--- config.mk ---
export PLATFORM = asap7
export DESIGN_NAME = mul_seq_flat
export DESIGN_NICKNAME = d
export VERILOG_FILES = /design/src/rtl/mul_seq_if.sv /design/src/rtl/mul_seq.sv /design/src/flat_wrapper.sv
export SDC_FILE = /design/constraint.sdc
export NUM_CORES = 1
export LEC_CHECK = 0
export CAP_MARGIN = 15
export CORE_MARGIN = 0.75
export CORE_UTILIZATION = 65
export CORNER = BC
export CTS_CLUSTER_SIZE = 25
export DETAILED_ROUTE_END_ITERATION = 10
export DONT_BUFFER_PORTS = 1
export MAX_ROUTING_LAYER = M5
export PLACE_DENSITY = 0.85
export SLEW_MARGIN = 20
export SYNTH_ARGS = -nofsm -noshare
export SYNTH_HDL_FRONTEND = slang
export SYNTH_SLANG_ARGS = --single-unit
--- constraint.sdc ---
# times in ps, capacitances in fF
create_clock -name clk -period 670 [get_ports clk]
set_input_delay 0 -clock clk [delete_from_list [all_inputs] [get_ports clk]]
set_output_delay 0 -clock clk [all_outputs]
set_load 3 [all_outputs]
--- src/rtl/mul_seq_if.sv ---
// dti valid/ready stream interface carrying a W-bit payload.
// producer/consumer modports are aliased as master/slave.
interface dti #(
  parameter int unsigned W = 8
);
  logic [W-1:0] data;
  logic         valid;
  logic         ready;

  modport producer (output data, output valid, input  ready);
  modport consumer (input  data, input  valid, output ready);
  modport master   (output data, output valid, input  ready);
  modport slave    (input  data, input  valid, output ready);
endinterface

--- src/rtl/mul_seq.sv ---
// Sequential shift-add multiplier on dti streams; full-width product after TDIN1 cycles.
// Define MUL_SEQ_EARLY_TERM_EN to leave CALC as soon as the remaining multiplier bits are zero.
module mul_seq #(
  parameter int unsigned TDIN0       = 8,
  parameter int unsigned TDIN1       = 8,
  parameter bit          DIN0_SIGNED = 1'b0,
  parameter bit          DIN1_SIGNED = 1'b0
) (
  input  logic clk,
  input  logic rst,
  dti.consumer din0,
  dti.consumer din1,
  dti.producer dout
);
  localparam int unsigned TDOUT = TDIN0 + TDIN1;
  localparam int unsigned TCNT  = $clog2(TDIN1 + 1);

  typedef enum logic [1:0] {IDLE, CALC, DONE} state_t;

  state_t           state;
  logic [TDOUT-1:0] mcand;
  logic [TDOUT-1:0] acc;
  logic [TDIN1-1:0] mplier;
  logic [TCNT-1:0]  cnt;
  logic             neg;
  logic             valid_q;
  logic [TDOUT-1:0] data_q;

  logic             take;
  logic             sign_a;
  logic             sign_b;
  logic [TDIN0-1:0] mag_a;
  logic [TDIN1-1:0] mag_b;
  logic [TDOUT-1:0] acc_nxt;
  logic [TDIN1-1:0] mplier_nxt;
  logic [TDOUT-1:0] prod;
  logic             last;

  // Both operands are consumed together, only while idle.
  assign take       = (state == IDLE) & din0.valid & din1.valid;
  assign din0.ready = take;
  assign din1.ready = take;

  // Magnitudes; the most-negative value maps onto 2^(T-1), which still fits unsigned.
  assign sign_a = DIN0_SIGNED & din0.data[TDIN0-1];
  assign sign_b = DIN1_SIGNED & din1.data[TDIN1-1];
  assign mag_a  = sign_a ? (~din0.data + 1'b1) : din0.data;
  assign mag_b  = sign_b ? (~din1.data + 1'b1) : din1.data;

  always_comb begin
    acc_nxt    = acc;
    if (mplier[0]) begin
      acc_nxt = acc + mcand;
    end
    mplier_nxt = mplier >> 1;
    prod       = neg ? (~acc_nxt + 1'b1) : acc_nxt;
`ifdef MUL_SEQ_EARLY_TERM_EN
    last       = (cnt == TCNT'(1)) | (mplier_nxt == '0);
`else
    last       = (cnt == TCNT'(1));
`endif
  end

  always_ff @(posedge clk or negedge rst) begin
    if (!rst) begin
      state   <= IDLE;
      mcand   <= '0;
      acc     <= '0;
      mplier  <= '0;
      cnt     <= '0;
      neg     <= 1'b0;
      valid_q <= 1'b0;
      data_q  <= '0;
    end else begin
      case (state)
        IDLE: begin
          if (take) begin
            mcand  <= TDOUT'(mag_a);
            mplier <= mag_b;
            neg    <= sign_a ^ sign_b;
            acc    <= '0;
            cnt    <= TCNT'(TDIN1);
            state  <= CALC;
          end
        end
        CALC: begin
          acc    <= acc_nxt;
          mcand  <= mcand << 1;
          mplier <= mplier_nxt;
          cnt    <= cnt - 1'b1;
          if (last) begin
            data_q  <= prod;
            valid_q <= 1'b1;
            state   <= DONE;
          end
        end
        DONE: begin
          if (dout.ready) begin
            valid_q <= 1'b0;
            state   <= IDLE;
          end
        end
        default: state <= IDLE;
      endcase
    end
  end

  assign dout.valid = valid_q;
  assign dout.data  = data_q;
endmodule

--- src/flat_wrapper.sv ---
// flat-port wrapper written by rule: the top's interface ports become plain ports
module mul_seq_flat 
#(
  parameter int unsigned TDIN0       = 8,
  parameter int unsigned TDIN1       = 8,
  parameter bit          DIN0_SIGNED = 1'b0,
  parameter bit          DIN1_SIGNED = 1'b0
)
  (clk, rst, din0_data, din0_valid, din0_ready, din1_data, din1_valid, din1_ready, dout_data, dout_valid, dout_ready);
  dti #(.W((8))) din0_i ();
  dti #(.W((8))) din1_i ();
  dti #(.W(((8) + (8)))) dout_i ();
  input  logic clk;
  input  logic rst;
  input wire logic [$bits(din0_i.data)-1:0] din0_data;
  input wire logic [$bits(din0_i.valid)-1:0] din0_valid;
  output wire logic [$bits(din0_i.ready)-1:0] din0_ready;
  input wire logic [$bits(din1_i.data)-1:0] din1_data;
  input wire logic [$bits(din1_i.valid)-1:0] din1_valid;
  output wire logic [$bits(din1_i.ready)-1:0] din1_ready;
  output wire logic [$bits(dout_i.data)-1:0] dout_data;
  output wire logic [$bits(dout_i.valid)-1:0] dout_valid;
  input wire logic [$bits(dout_i.ready)-1:0] dout_ready;
  assign din0_i.data = din0_data;
  assign din0_i.valid = din0_valid;
  assign din0_ready = din0_i.ready;
  assign din1_i.data = din1_data;
  assign din1_i.valid = din1_valid;
  assign din1_ready = din1_i.ready;
  assign dout_data = dout_i.data;
  assign dout_valid = dout_i.valid;
  assign dout_i.ready = dout_ready;
  mul_seq #(.TDIN0(TDIN0), .TDIN1(TDIN1), .DIN0_SIGNED(DIN0_SIGNED), .DIN1_SIGNED(DIN1_SIGNED)) u_core (.clk(clk), .rst(rst), .din0(din0_i), .din1(din1_i), .dout(dout_i));
endmodule
### Yosys cells after proc, flatten, opt, wreduce, memory -nomap -nowiden

Cells that the tools add are included.
W data, S select, Z words.

| storage, ports and cells | value |
|---|---|
| register bits after elaboration | 63 |
| bits of input ports | 21 |
| output and inout bits | 19 |
| logic and storage cells | 40 |

| operators by class | value |
|---|---|
| $add $sub $neg | 2 |
| equal/unequal tests | 6 |
| muxes and demuxes | 16 |
| bitwise logic cells | 2 |
| reduce and logical (&&, ||, !) cells | 7 |

Operators by type and width:

| operator | number |
|---|---|
| $pmux W16 S2 | 2 |
| $mux W16 | 3 |
| $add A16 B16 Y16 | 1 |
| $pmux W8 S2 | 1 |
| $mux W8 | 1 |
| $pmux W4 S2 | 1 |
| $mux W2 | 3 |
| $pmux W2 S3 | 1 |
| $reduce_and A3 Y1 | 2 |
| $eq A4 B1 Y1 const B | 1 |
| $mux W4 | 1 |
| $ne A2 B2 Y1 const B | 2 |
| $reduce_and A2 Y1 | 2 |
| $reduce_bool A2 Y1 | 2 |
| $sub A4 B1 Y4 const B | 1 |
| $and A1 B1 Y1 | 2 |
| $eq A2 B1 Y1 const B | 1 |
| $eq A2 B2 Y1 const B | 1 |
| $logic_not A2 Y1 | 1 |
| $mux W1 | 2 |
| $ne A2 B1 Y1 const B | 1 |
| $pmux W1 S2 | 1 |

### Longest topological paths before layout

Gate-level depths: netlist of run 1.

| depth | value |
|---|---|
| depth after elaboration | 5 |
| mapped depth | 9 |
| mapped depth without buffers | 9 |

### Least setup slack after synthesis of run 1

No wires, ideal clock.

| path | value |
|---|---|
| path kind | reg2reg |
| start point | register u_core.mcand[1] |
| end point | register u_core.acc[14] |
| library setup time | 14.9 ps |
| arrival time | 257.9 ps |
| required time | 655.1 ps |
| path slack | 397.2 ps |
| cell stages (with the launch flop) | 10 |
| path buffers | 0 |
| clock period less this slack | 272.8 ps |
| cells stage by stage | DFFASRHQNx1 INVx1 FAx1 MAJx2 OA211x2 OR4x1 OA211x2 XOR2x2 AND4x1 AO221x1 |

| between the ends | value |
|---|---|
| word-level cells in the longest chain between the ends | 3 |

Ends and longest elaborated chain:

| what | RTL line | RTL |
|---|---|---|
| start: declaration | mul_seq.sv:21 | `logic [TDOUT-1:0] mcand;` |
| start signal: assignment | mul_seq.sv:78 | `mcand <= TDOUT'(mag_a);` |
| start signal: assignment | mul_seq.sv:88 | `mcand <= mcand << 1;` |
| $add A16 B16 Y16 | mul_seq.sv:53 | `acc_nxt = acc + mcand;` |
| $mux W16 | mul_seq.sv:52 | `if (mplier[0]) begin` |
| $pmux W16 S2 | mul_seq.sv:75 | `case (state)` |
| end signal: assignment | mul_seq.sv:87 | `acc <= acc_nxt;` |
| end: declaration | mul_seq.sv:22 | `logic [TDOUT-1:0] acc;` |

Every way passes these cells.
A chain may end at the register's enable or synchronous reset.

### Worst setup path in the final report of run 1

| path | value |
|---|---|
| start point | register u_core.state[1] |
| end point | register u_core.acc[1] |

| between the ends | value |
|---|---|
| word-level cells in the longest chain between the ends | 5 |
| elaborated cells between the ends (all ways) | 8 |
| those cells by class | eq/ne (2); mux (1); bitwise (2); reduce/logical (3) |

Ends and longest elaborated chain:

| what | RTL line | RTL |
|---|---|---|
| start: declaration | mul_seq.sv:20 | `state_t state;` |
| start signal: assignment | mul_seq.sv:66 | `state <= IDLE;` |
| start signal: assignment | mul_seq.sv:83 | `state <= CALC;` |
| start signal: assignment | mul_seq.sv:94 | `state <= DONE;` |
| $logic_not A2 Y1 | mul_seq.sv:40, mul_seq.sv:75 |  |
| $and A1 B1 Y1 (2 in a row) | mul_seq.sv:40 | `assign take = (state == IDLE) & din0.valid & din1.valid;` |
| $ne A2 B2 Y1 (no line) | n/a |  |
| $reduce_and A2 Y1 (no line) | n/a |  |

Parallel ways exist; a longest one is shown, timed or not.

==> impl_metrics.py, run 1 <==
metrics = {
    "timing": {
        "slew_headroom_pct": 20.4,
        "setup_ws_ps": 351,
        "drv_slew": 0,
        "max_clock_freq_mhz": 3130,
        "setup_tns_ps": 0,
        "max_slew.worst_pin.slew_ps": 255,
        "finClkSkew_ps": 4.15,
        "rsz0062_at_grt": "false",
        "fin_hold_ws_ps": -0.843,
        "hold_viol_final": 1,
        "setup_violations": 0,
        "period_share_pct": 47.7,
        "min_period_ps": 319,
    },
    "synth": {
        "synthArstFlopShare_pct": 100,
        "synthDistinctLibCells": 41,
        "synth_top_area_share_pct": 35.7,
        "syn_inst": 473,
        "ys_seq_elements": 63,
        "yosysTopAreaCell": "DFFASRHQNx1",
        "syn_avg_cell_area_sq_um": 0.141,
        "netlist_top_cells_area": "DFFASRHQNx1, XNOR2x2, NAND2x1",
        "yosys_warnings": 1,
        "seq_area_frac_synth_pct": 35.7,
        "syn_area_sq_um": 66.9,
        "synth_ff_type": "DFFASRHQNx1",
    },
    "critical_path": {
        "cp.arrival_ps": 362,
        "crit_fanout": 30,
        "crit_path_end_kind": "flop",
        "reg2reg_slack_ps": 351,
        "crit_path_start_kind": "flop",
        "setup.worst_path.class": "flop to flop",
        "worstReg2RegEnd": "u_core.acc[1]$_DFFE_PN0P_",
        "rr_worst_depth": 5,
        "worstPathRequired_ps": 712,
        "reg2reg_from": "u_core.state[1]$_DFFE_PN0P_",
    },
    "detailed_routing": {
        "first_pass_iters": 4,
        "drc": 0,
        "wl_per_cell_um": 1.95,
        "ant_nets": 0,
        "drt_iter0_drc": 137,
        "via_count": 4708,
        "viasPerCell": 7.36,
        "drt_wl_total_um": 1250,
    },
    "layout": {
        "antenna_cells": 0,
        "nNetsFinal": 583,
        "drive_above_1_share_pct": 37.1,
        "area_growth_pct": 10.1,
        "nFillCells": 504,
    },
    "floorplanning": {
        "die_h_um": 11.6,
        "rows": 37,
        "die_w_um": 11.6,
        "io_pins": 40,
        "start_util_pct": 66.3,
        "core_sq_um": 101,
        "die_area_sq_um": 136,
    },
    "cts": {
        "clockBufferDepth": 2,
        "cts_tree": "done",
        "post_cts.repair.setup_buffers": 0,
        "clk_pin_slew_worst_paths_ps": 25,
        "cts_htree_levels": 3,
        "cts_made_buffers": 9,
        "cts_root_buf": "BUFx2",
        "clk_latency_ps": 47,
        "cts.sinks": 63,
    },
    "grt": {
        "grt_usage_pct": 15.1,
        "grt_pass1_vias": 4257,
        "grt_first_pass_wirelength_um": 2040,
        "grt_max_degree": 64,
        "overflow": 0,
    },
    "place": {
        "gp_congestion": 0.689,
        "pre_cts_ws_ps": 366,
        "post-dp-hpwl_um": 828,
        "portBuffers": 0,
    },
    "power": {
        "leakagePower_nw": 38.5,
        "switching_share_pct": 43.6,
        "seq_power_share_pct": 27.6,
        "p_int_mw": 0.740,
        "p_comb_share_pct": 65.0,
        "power.net_switching_mw": 0.573,
        "worst_ir_drop_vdd_mv": 4.50,
        "clkPwrFrac_pct": 7.3,
        "cellPowerDensity_nw_per_um2": 17800,
    },
    "status": {
        "violations": "negative hold slack",
        "status": "complete, but fails checks",
    },
    "min_path": {
        "hp-class": "input port to asynchronous set/reset pin",
    },
    "flow_run": {
        "cap_violations": 0,
    },
}
synth_stat cells (all sizes together) (4+ instances only):
library cell  instances
DFFASRHQN            63
BUF                  46
INV                  41
NAND2                38
AO21                 30
AND2                 28
AOI21                24
XNOR2                24
OA211                23
AND3                 18
OA21                 16
XOR2                 16
OAI21                13
OAI22                10
OR3                  10
OR4                  10
NOR2                  8
OR2                   8
MAJ                   7
AND4                  6
AO22                  4
AO31                  4
AO32                  4
what timing repair did:
item | 4_1_cts | 5_1_grt
gates resized for setup | 0 | 0
hold endpoints to repair | 81 | 6
hold buffers | 59 | 1
metal layers:
layer	part of all wire [%]	vias to the layer above	global-route usage [%]	wire length [um]
M5	2.6	0	2.92	32
M3	53	316	24.1	661
M4	9.0	36	2.63	113
M7	0	-	-	0
M6	0	0	-	0
M1	-	1728	-	-
M2	35	2628	26.8	441
power groups by stage:
stage	clock [mW]	combinational (mW)	sequential, mW
after floorplan	0	0.862	0.284
after detailed placement	0	0.798	0.365
after CTS	0.0959	0.847	0.361
after global routing	0.101	0.885	0.369
after global placement	0	0.787	0.362
final	0.0961	0.854	0.363
worst max path at each step:
stage	from	end	slack, ps
3_3_place_gp	u_core.mplier[0]$_DFFE_PN0P_	u_core.dout.data[11]$_DFFE_PN0P_	370
6_report	u_core.state[1]$_DFFE_PN0P_	u_core.acc[1]$_DFFE_PN0P_	351
5_1_grt	u_core.state[1]$_DFFE_PN0P_	u_core.acc[1]$_DFFE_PN0P_	345
2_1_floorplan	u_core.mcand[1]$_DFFE_PN0P_	u_core.acc[14]$_DFFE_PN0P_	397
3_5_place_dp	u_core.state[1]$_DFFE_PN0P_	u_core.acc[1]$_DFFE_PN0P_	366
4_1_cts	u_core.mplier[0]$_DFFE_PN0P_	u_core.dout.data[11]$_DFFE_PN0P_	362
area by class of cell:
| type | count | area, sq um | share of cell area [%] |
|---|---|---|---|
| multi-input cells | 322 | 37.0 | 50.3 |
| flip-flops and latches | 63 | 23.9 | 32.5 |
| repair buffers | 61 | 4.46 | 6.06 |
| tie cells | 63 | 2.76 | 3.74 |
| well taps | 74 | 2.16 | 2.93 |
| inverters | 41 | 1.79 | 2.44 |
| clock buffers | 14 | 1.33 | 1.80 |
| clock inverters | 2 | 0.160 | 0.218 |
sequential cells by signal (all words and copies together), names as in the netlist:
name               cells
u_core.state           2
u_core.cnt             4
u_core.mplier          8
u_core.dout.data      16
u_core.acc            16
u_core.mcand          16
u_core.dout.valid      1
kinds of logic after synthesis:
family                   share of synthesized area (%)
AO/OA/AOI/OAI                                     25.4
XOR/XNOR                                          9.66
adder cells (fa/ha/maj)                           1.68
buffers and inverters                             8.81
flip-flops                                        35.7
other                                           0.0654
AND/OR/NAND/NOR                                   18.6
through the flow:
stage               util, %  std cells  instance area, sq um  power, mW
detailed placement     67.1        564                  67.7       1.16
global placement       67.1        564                  67.7       1.15
CTS                    72.9        639                  73.5       1.30
floorplan                 -        535                  69.6       1.15
finish                 72.9        640                  73.6       1.31
global route           72.9        640                  73.6       1.36
layout by cell type (no fill, tap or decap), types with 3 or more instances in the layout:
cell         instances
AO31x2               4
AO211x2              3
OAI21x1             13
AO21x1              30
OAI22x1             10
AO22x1               4
OA31x2               3
OA21x2              16
OR3x1               10
TIEHIx1             63
XNOR2x1              3
XOR2x2              16
DFFASRHQNx1         63
AND3x1              18
XNOR2x2             21
OA211x2             23
NAND2x1             38
AND2x2              28
OR2x2                7
AND4x1               6
AOI21x1             24
MAJx2                7
BUFx2               71
BUFx8                3
OR4x1               10
AO32x1               4
INVx1               41
NOR2x1               8
critical path: stages, from the launching register on:
cell and delay (ps):
DFFASRHQNx1 82, NAND2x1 104, BUFx3 54, OA21x2 28
INVx1 8, AO32x1 22
No activity file was read; power rests on OpenSTA's default activity.
==> run 2, diff against run 1 <==
ABC_AREA = 1   (was not set)
CORE_UTILIZATION = 64   (was 65)
PLACE_DENSITY = 0.83   (was 0.85)
clock period = 320 ps   (was 670 ps; I/O delays follow)
==> run 2 against run 1 <==
The run still ends with negative hold slack unresolved. Critical path depth is 1 higher. Worst hold slack worse by 14 ps. Sequential power is 71% higher. Combinational power is 59% higher. Flip-flop and latch count stayed put. Clock power is 120% higher. Sequential share of layout area is 0.98 points lower. Power is 67% higher. Cell area is 3.1% higher. Fmax is 27% higher.
==> impl_metrics.py, run 2 <==
metrics = {
    "min_path": {
        "hp-class": "input port to asynchronous set/reset pin",
    },
    "power": {
        "cellPowerDensity_nw_per_um2": 28800,
        "p_int_mw": 1.16,
        "seq_power_share_pct": 28.3,
        "switching_share_pct": 47.1,
        "clkPwrFrac_pct": 9.7,
        "power.total_mw": 2.19,
        "leakagePower_nw": 38.2,
        "worst_ir_drop_vdd_mv": 9.47,
        "p_comb_share_pct": 62.0,
        "power.net_switching_mw": 1.03,
    },
    "grt": {
        "grt_max_degree": 64,
        "grt_pass1_vias": 4532,
        "overflow": 0,
        "grt_usage_pct": 15.6,
        "grt_first_pass_wirelength_um": 2110,
    },
    "timing": {
        "finClkSkew_ps": 4.85,
        "min_period_ps": 251,
        "hold_viol_final": 6,
        "slew_headroom_pct": 23.9,
        "setup_tns_ps": 0,
        "max_clock_freq_mhz": 3990,
        "max_slew.worst_pin.slew_ps": 244,
        "rsz0062_at_grt": "false",
        "setup_violations": 0,
        "fin_hold_ws_ps": -14.9,
        "period_share_pct": 78.3,
        "drv_slew": 0,
    },
    "synth": {
        "netlist_top_cells_area": "DFFASRHQNx1, OAI21x1, NOR2x1",
        "ys_top_cells_by_count": "DFFASRHQNx1, INVx1, NOR2x1, AO21x1, OAI21x1",
        "synth_comb_area_leader": "compound AO/OA/AOI/OAI gates",
        "syn_inst": 495,
        "synthXorXnorAreaFrac_pct": 8.85,
        "synth_top_area_share_pct": 36.3,
        "syn_area_sq_um": 65.8,
        "synth_ff_type": "DFFASRHQNx1",
        "synthDistinctLibCells": 34,
        "yosysMostFrequentCell": "DFFASRHQNx1",
        "yosys_warnings": 1,
        "syn_avg_cell_area_sq_um": 0.133,
        "yosysTopAreaCell": "DFFASRHQNx1",
        "seq_area_frac_synth_pct": 36.3,
        "synthAdderAreaFrac_pct": 0.510,
        "synth_compound_area_share_pct": 24.1,
        "ys_seq_elements": 63,
        "synthArstFlopShare_pct": 100,
        "synth-simple-area-share_pct": 21.7,
    },
    "detailed_routing": {
        "first_pass_iters": 4,
        "wl_per_cell_um": 1.81,
        "drt_iter0_drc": 90,
        "ant_nets": 0,
        "drt_wl_total_um": 1270,
        "via_count": 4717,
        "drc": 0,
        "viasPerCell": 6.74,
    },
    "layout": {
        "nNetsFinal": 643,
        "area_growth_pct": 15.4,
        "drive_above_1_share_pct": 25.2,
        "layout_commonest_cell": "BUFx2",
        "multi_input_area_sq_um": 36.3,
        "final_cell_mix": "BUFx2, DFFASRHQNx1, TIEHIx1",
        "antenna_cells": 0,
        "regArea_sq_um": 23.9,
        "fin_area_sq_um": 75.9,
        "final_util_pct": 75.2,
        "nFillCells": 477,
    },
    "critical_path": {
        "crit_fanout": 23,
        "setup.worst_path.class": "flop to flop",
        "cp_slowest_stage_delay_ps": 59,
        "crit_path_start_kind": "flop",
        "crit_top_cell": "INVx1",
        "crit_path_end_kind": "flop",
        "cp.arrival_ps": 286,
        "crit_chain": "INVx1, AND4x1, AND2x2, INVx1, OAI21x1, BUFx2",
        "crit_slowest_cell": "DFFASRHQNx1",
        "reg2reg_slack_ps": 69,
        "worstPathRequired_ps": 355,
    },
    "cts": {
        "clk_pin_slew_worst_paths_ps": 26,
        "cts_resized": 0,
        "ctsHoldBuffers": 76,
        "cts.sinks": 63,
        "cts_made_buffers": 9,
        "clockBufferDepth": 2,
        "cts_htree_levels": 3,
        "cts_root_buf": "BUFx2",
        "post_cts.repair.setup_buffers": 0,
        "cts_tree": "done",
        "clk_latency_ps": 48,
    },
    "floorplanning": {
        "die_h_um": 11.6,
        "core_sq_um": 101,
        "start_util_pct": 65.2,
        "die_area_sq_um": 135,
        "rows": 37,
        "io_pins": 40,
        "die_w_um": 11.6,
    },
    "status": {
        "status": "complete, but fails checks",
        "violations": "negative hold slack",
    },
    "place": {
        "gp_congestion": 0.647,
        "dpl_cell_area_sq_um": 68.6,
        "portBuffers": 0,
        "post-dp-hpwl_um": 866,
    },
    "flow_run": {
        "cap_violations": 0,
    },
}
[run 2: area by class of cell]
class	count	share of cell area [%]
timing repair buffer	82	8.07
tap	74	2.84
clock inverter	5	0.865
inverter	65	3.84
tie	63	3.63
multi-input combinational	337	47.8
sequential	63	31.5
clock buffer	11	1.48
[run 2: stage by stage]
| stage | worst slack, ps | std cells |
|---|---|---|
| floorplan | 95.0 | 557 |
| global placement | 80.4 | 608 |
| detailed placement | 74.5 | 608 |
| CTS | 70.1 | 700 |
| global route | 61.0 | 700 |
| finish | 69.4 | 700 |
[run 2: logic make-up after synthesis]
logic type      Yosys count
compound gates          144
xor+xnor                 36
buf+inv                  94
other cells               1
flops                    63
fa+ha+maj                 2
simple gates            155
[run 2: routing by layer]
layer / wire length, um / part of all wire, % / global-route usage [%]
M4: 127 / 10 / 2.75
M7: 0 / 0 / -
M2: 437 / 34 / 27.0
M5: 30 / 2.4 / 3.04
M3: 674 / 53 / 25.7
M6: 0 / 0 / -
[run 2: power by group through the flow]
stage	sequential, mW	combinational [mW]	clock, mW
floorplan	0.576	1.21	0
global placement	0.621	1.21	0
detailed placement	0.625	1.22	0
CTS	0.617	1.34	0.214
global route	0.628	1.41	0.222
finish	0.620	1.36	0.212
[run 2: final timing paths]
check | startpoint | to | cells past startpoint
hold / removal | rst | u_core.dout.data[13]$_DFFE_PN0P_ | 2
setup reg to reg | u_core.cnt[0]$_DFFE_PN0P_ | u_core.dout.valid$_DFFE_PN0P_ | 6
min in group clk | din0_valid | u_core.cnt[2]$_DFFE_PN0P_ | 5
hold reg to reg | u_core.mcand[15]$_DFFE_PN0P_ | u_core.mcand[15]$_DFFE_PN0P_ | 1
setup / recovery | u_core.cnt[0]$_DFFE_PN0P_ | u_core.dout.valid$_DFFE_PN0P_ | 6
max in group asynchronous | rst | u_core.mcand[7]$_DFFE_PN0P_ | 2
[run 2: critical path, delay by kind of cell (launching register included)]
family                 cells  cell delay [ps]
buffers and inverters      3               81
and+or+nand+nor            2               82
AOI/OAI and AO/OA          1               14
DFF                        1               59
==> run 3, diff against run 2 <==
clock period = 240 ps   (was 320 ps; I/O delays follow)
==> run 3 against run 2 <==
The flow now finishes without violations. Flip-flop and latch count stayed put. Routed wire length is 2.5% lower. Sequential power is 30% higher. Register-to-register slack worse by 58 ps. First-iteration DRC count is 52% higher. Global-route usage is 0.46 points lower. Worst setup slack worse by 58 ps. Power is 33% higher. Fmax is 9.5% higher. Via count is 0.64% higher. Worst hold slack better by 16 ps.
==> impl_metrics.py, run 3 (synthesis gave the netlist of run 2 again) <==
metrics = {
    "detailed_routing": {
        "wl_per_cell_um": 1.77,
        "drt_iter0_drc": 137,
        "drc": 0,
        "drt-m2-wl_um": 432,
        "m3_length_um": 643,
        "first_pass_iters": 4,
        "via_count": 4747,
        "drt_wl_total_um": 1240,
        "wl_m4_um": 132,
        "viasPerCell": 6.78,
        "ant_nets": 0,
    },
    "layout": {
        "antenna_cells": 0,
        "final_cell_mix": "BUFx2, DFFASRHQNx1, TIEHIx1",
        "drive_above_1_share_pct": 25.2,
        "area_growth_pct": 15.1,
        "layout_commonest_cell": "BUFx2",
        "final_util_pct": 75.0,
        "fin_cells": 700,
        "nNetsFinal": 644,
    },
    "timing": {
        "max_slew.worst_pin.slew_ps": 205,
        "slew_headroom_pct": 36.0,
        "period_share_pct": 95.3,
        "setup_violations": 0,
        "setup_ws_ps": 11.2,
        "setup_tns_ps": 0,
        "min_period_ps": 229,
        "finClkSkew_ps": 4.85,
        "rsz0062_at_grt": "false",
        "max_clock_freq_mhz": 4370,
        "drv_slew": 0,
        "hold_viol_final": 0,
    },
    "flow_run": {
        "cap_violations": 0,
    },
    "power": {
        "cellPowerDensity_nw_per_um2": 38300,
        "clkPwrFrac_pct": 8.9,
        "switching_share_pct": 46.6,
        "seq_power_share_pct": 27.9,
        "leakagePower_nw": 38.5,
        "worst_ir_drop_vdd_mv": 12.8,
        "p_comb_share_pct": 63.3,
        "power.net_switching_mw": 1.35,
        "power.total_mw": 2.90,
        "p_int_mw": 1.55,
    },
    "status": {
        "status": "completed",
    },
    "cts": {
        "clk_latency_ps": 47,
        "cts_resized": 0,
        "post_cts.repair.setup_buffers": 0,
        "cts_root_buf": "BUFx2",
        "clockBufferDepth": 2,
        "cts_tree": "done",
        "ctsHoldBuffers": 63,
        "cts_made_buffers": 9,
        "cts_htree_levels": 3,
        "cts.sinks": 63,
        "clk_pin_slew_worst_paths_ps": 24,
    },
    "floorplanning": {
        "core_sq_um": 101,
        "die_area_sq_um": 135,
        "die_h_um": 11.6,
        "die_w_um": 11.6,
        "start_util_pct": 65.2,
        "rows": 37,
        "io_pins": 40,
    },
    "critical_path": {
        "crit_path_start_kind": "flop",
        "critPathTopFamily": "buffers and inverters",
        "cp_slowest_stage_delay_ps": 57,
        "worstPathRequired_ps": 275,
        "setup.worst_path.class": "flop to flop",
        "crit_chain": "INVx3, NOR2x2, INVx3, BUFx3, AO21x1, BUFx2, AO21x1, BUFx2",
        "crit_slowest_cell": "DFFASRHQNx1",
        "cp.arrival_ps": 264,
        "crit_buf_inv": 5,
        "crit_path_end_kind": "flop",
        "crit_fanout": 43,
    },
    "grt": {
        "grt_pass1_vias": 4431,
        "grt_first_pass_wirelength_um": 2040,
        "grt_max_degree": 64,
        "grt_usage_pct": 15.2,
        "overflow": 0,
    },
    "place": {
        "gp_congestion": 0.651,
        "portBuffers": 0,
        "dp.cells": 616,
        "post-dp-hpwl_um": 850,
        "pre_cts_ws_ps": 16.2,
    },
    "min_path": {
        "hp-class": "input port to flop",
    },
}
## run 3: cell count changes in the layout (fill, tap and decap cells not counted), sizes merged
| cell | delta |
|---|---|
| INV | -2 |
| BUF | +3 |
| CKINVDC | -1 |
## run 3: stage by stage
stage / hold slack (ps) / instance area [sq um]
5_1_grt: -0.483 / 75.7
2_1_floorplan: -16.9 / 68.5
3_3_place_gp: -15.1 / 69.3
6_report: 1.33 / 75.7
4_1_cts: 0.110 / 75.2
3_5_place_dp: -12.8 / 69.3
## run 3: cell type report
| class | instances | area [sq um] |
|---|---|---|
| Sequential cell | 63 | 23.9 |
| Fill cell | 478 | 25.2 |
| Clock buffer | 13 | 1.21 |
| Multi-Input combinational cell | 337 | 36.3 |
| Tie cell | 63 | 2.76 |
| Timing Repair Buffer | 83 | 6.31 |
| Clock inverter | 2 | 0.175 |
| Inverter | 65 | 2.92 |
| Tap cell | 74 | 2.16 |
## run 3: worst paths after layout
path	slack, ps	startpoint	cells after the start	to
setup / recovery	11	u_core.state[1]$_DFFE_PN0P_	8	u_core.mcand[3]$_DFFE_PN0P_
max in group asynchronous	197	rst	2	u_core.mcand[1]$_DFFE_PN0P_
setup reg to reg	11	u_core.state[1]$_DFFE_PN0P_	8	u_core.mcand[3]$_DFFE_PN0P_
min in group asynchronous	5	rst	2	u_core.dout.data[13]$_DFFE_PN0P_
hold / removal	1	din0_valid	3	u_core.state[0]$_DFFE_PN0P_
hold reg to reg	42	u_core.mcand[15]$_DFFE_PN0P_	1	u_core.mcand[15]$_DFFE_PN0P_
## run 3: power by group through the flow
stage	logic [mW]	registers [mW]	clock network (mW)
floorplan	1.61	0.768	0
global placement	1.64	0.811	0
detailed placement	1.66	0.817	0
CTS	1.82	0.806	0.257
global route	1.91	0.820	0.270
finish	1.84	0.808	0.258
## run 3: layer usage
layer	share of wire (%)	GRT usage [%]	up-vias
M1	-	-	1795
M2	35	27.1	2579
M3	52	23.9	332
M4	11	3.08	41
M5	2.3	2.98	0
M6	0	-	0
M7	0	-	-
## run 3: tightest hold or removal path: stages
cell and delay (ps):
AND2x2 13, AND3x1 29, AO21x1 20
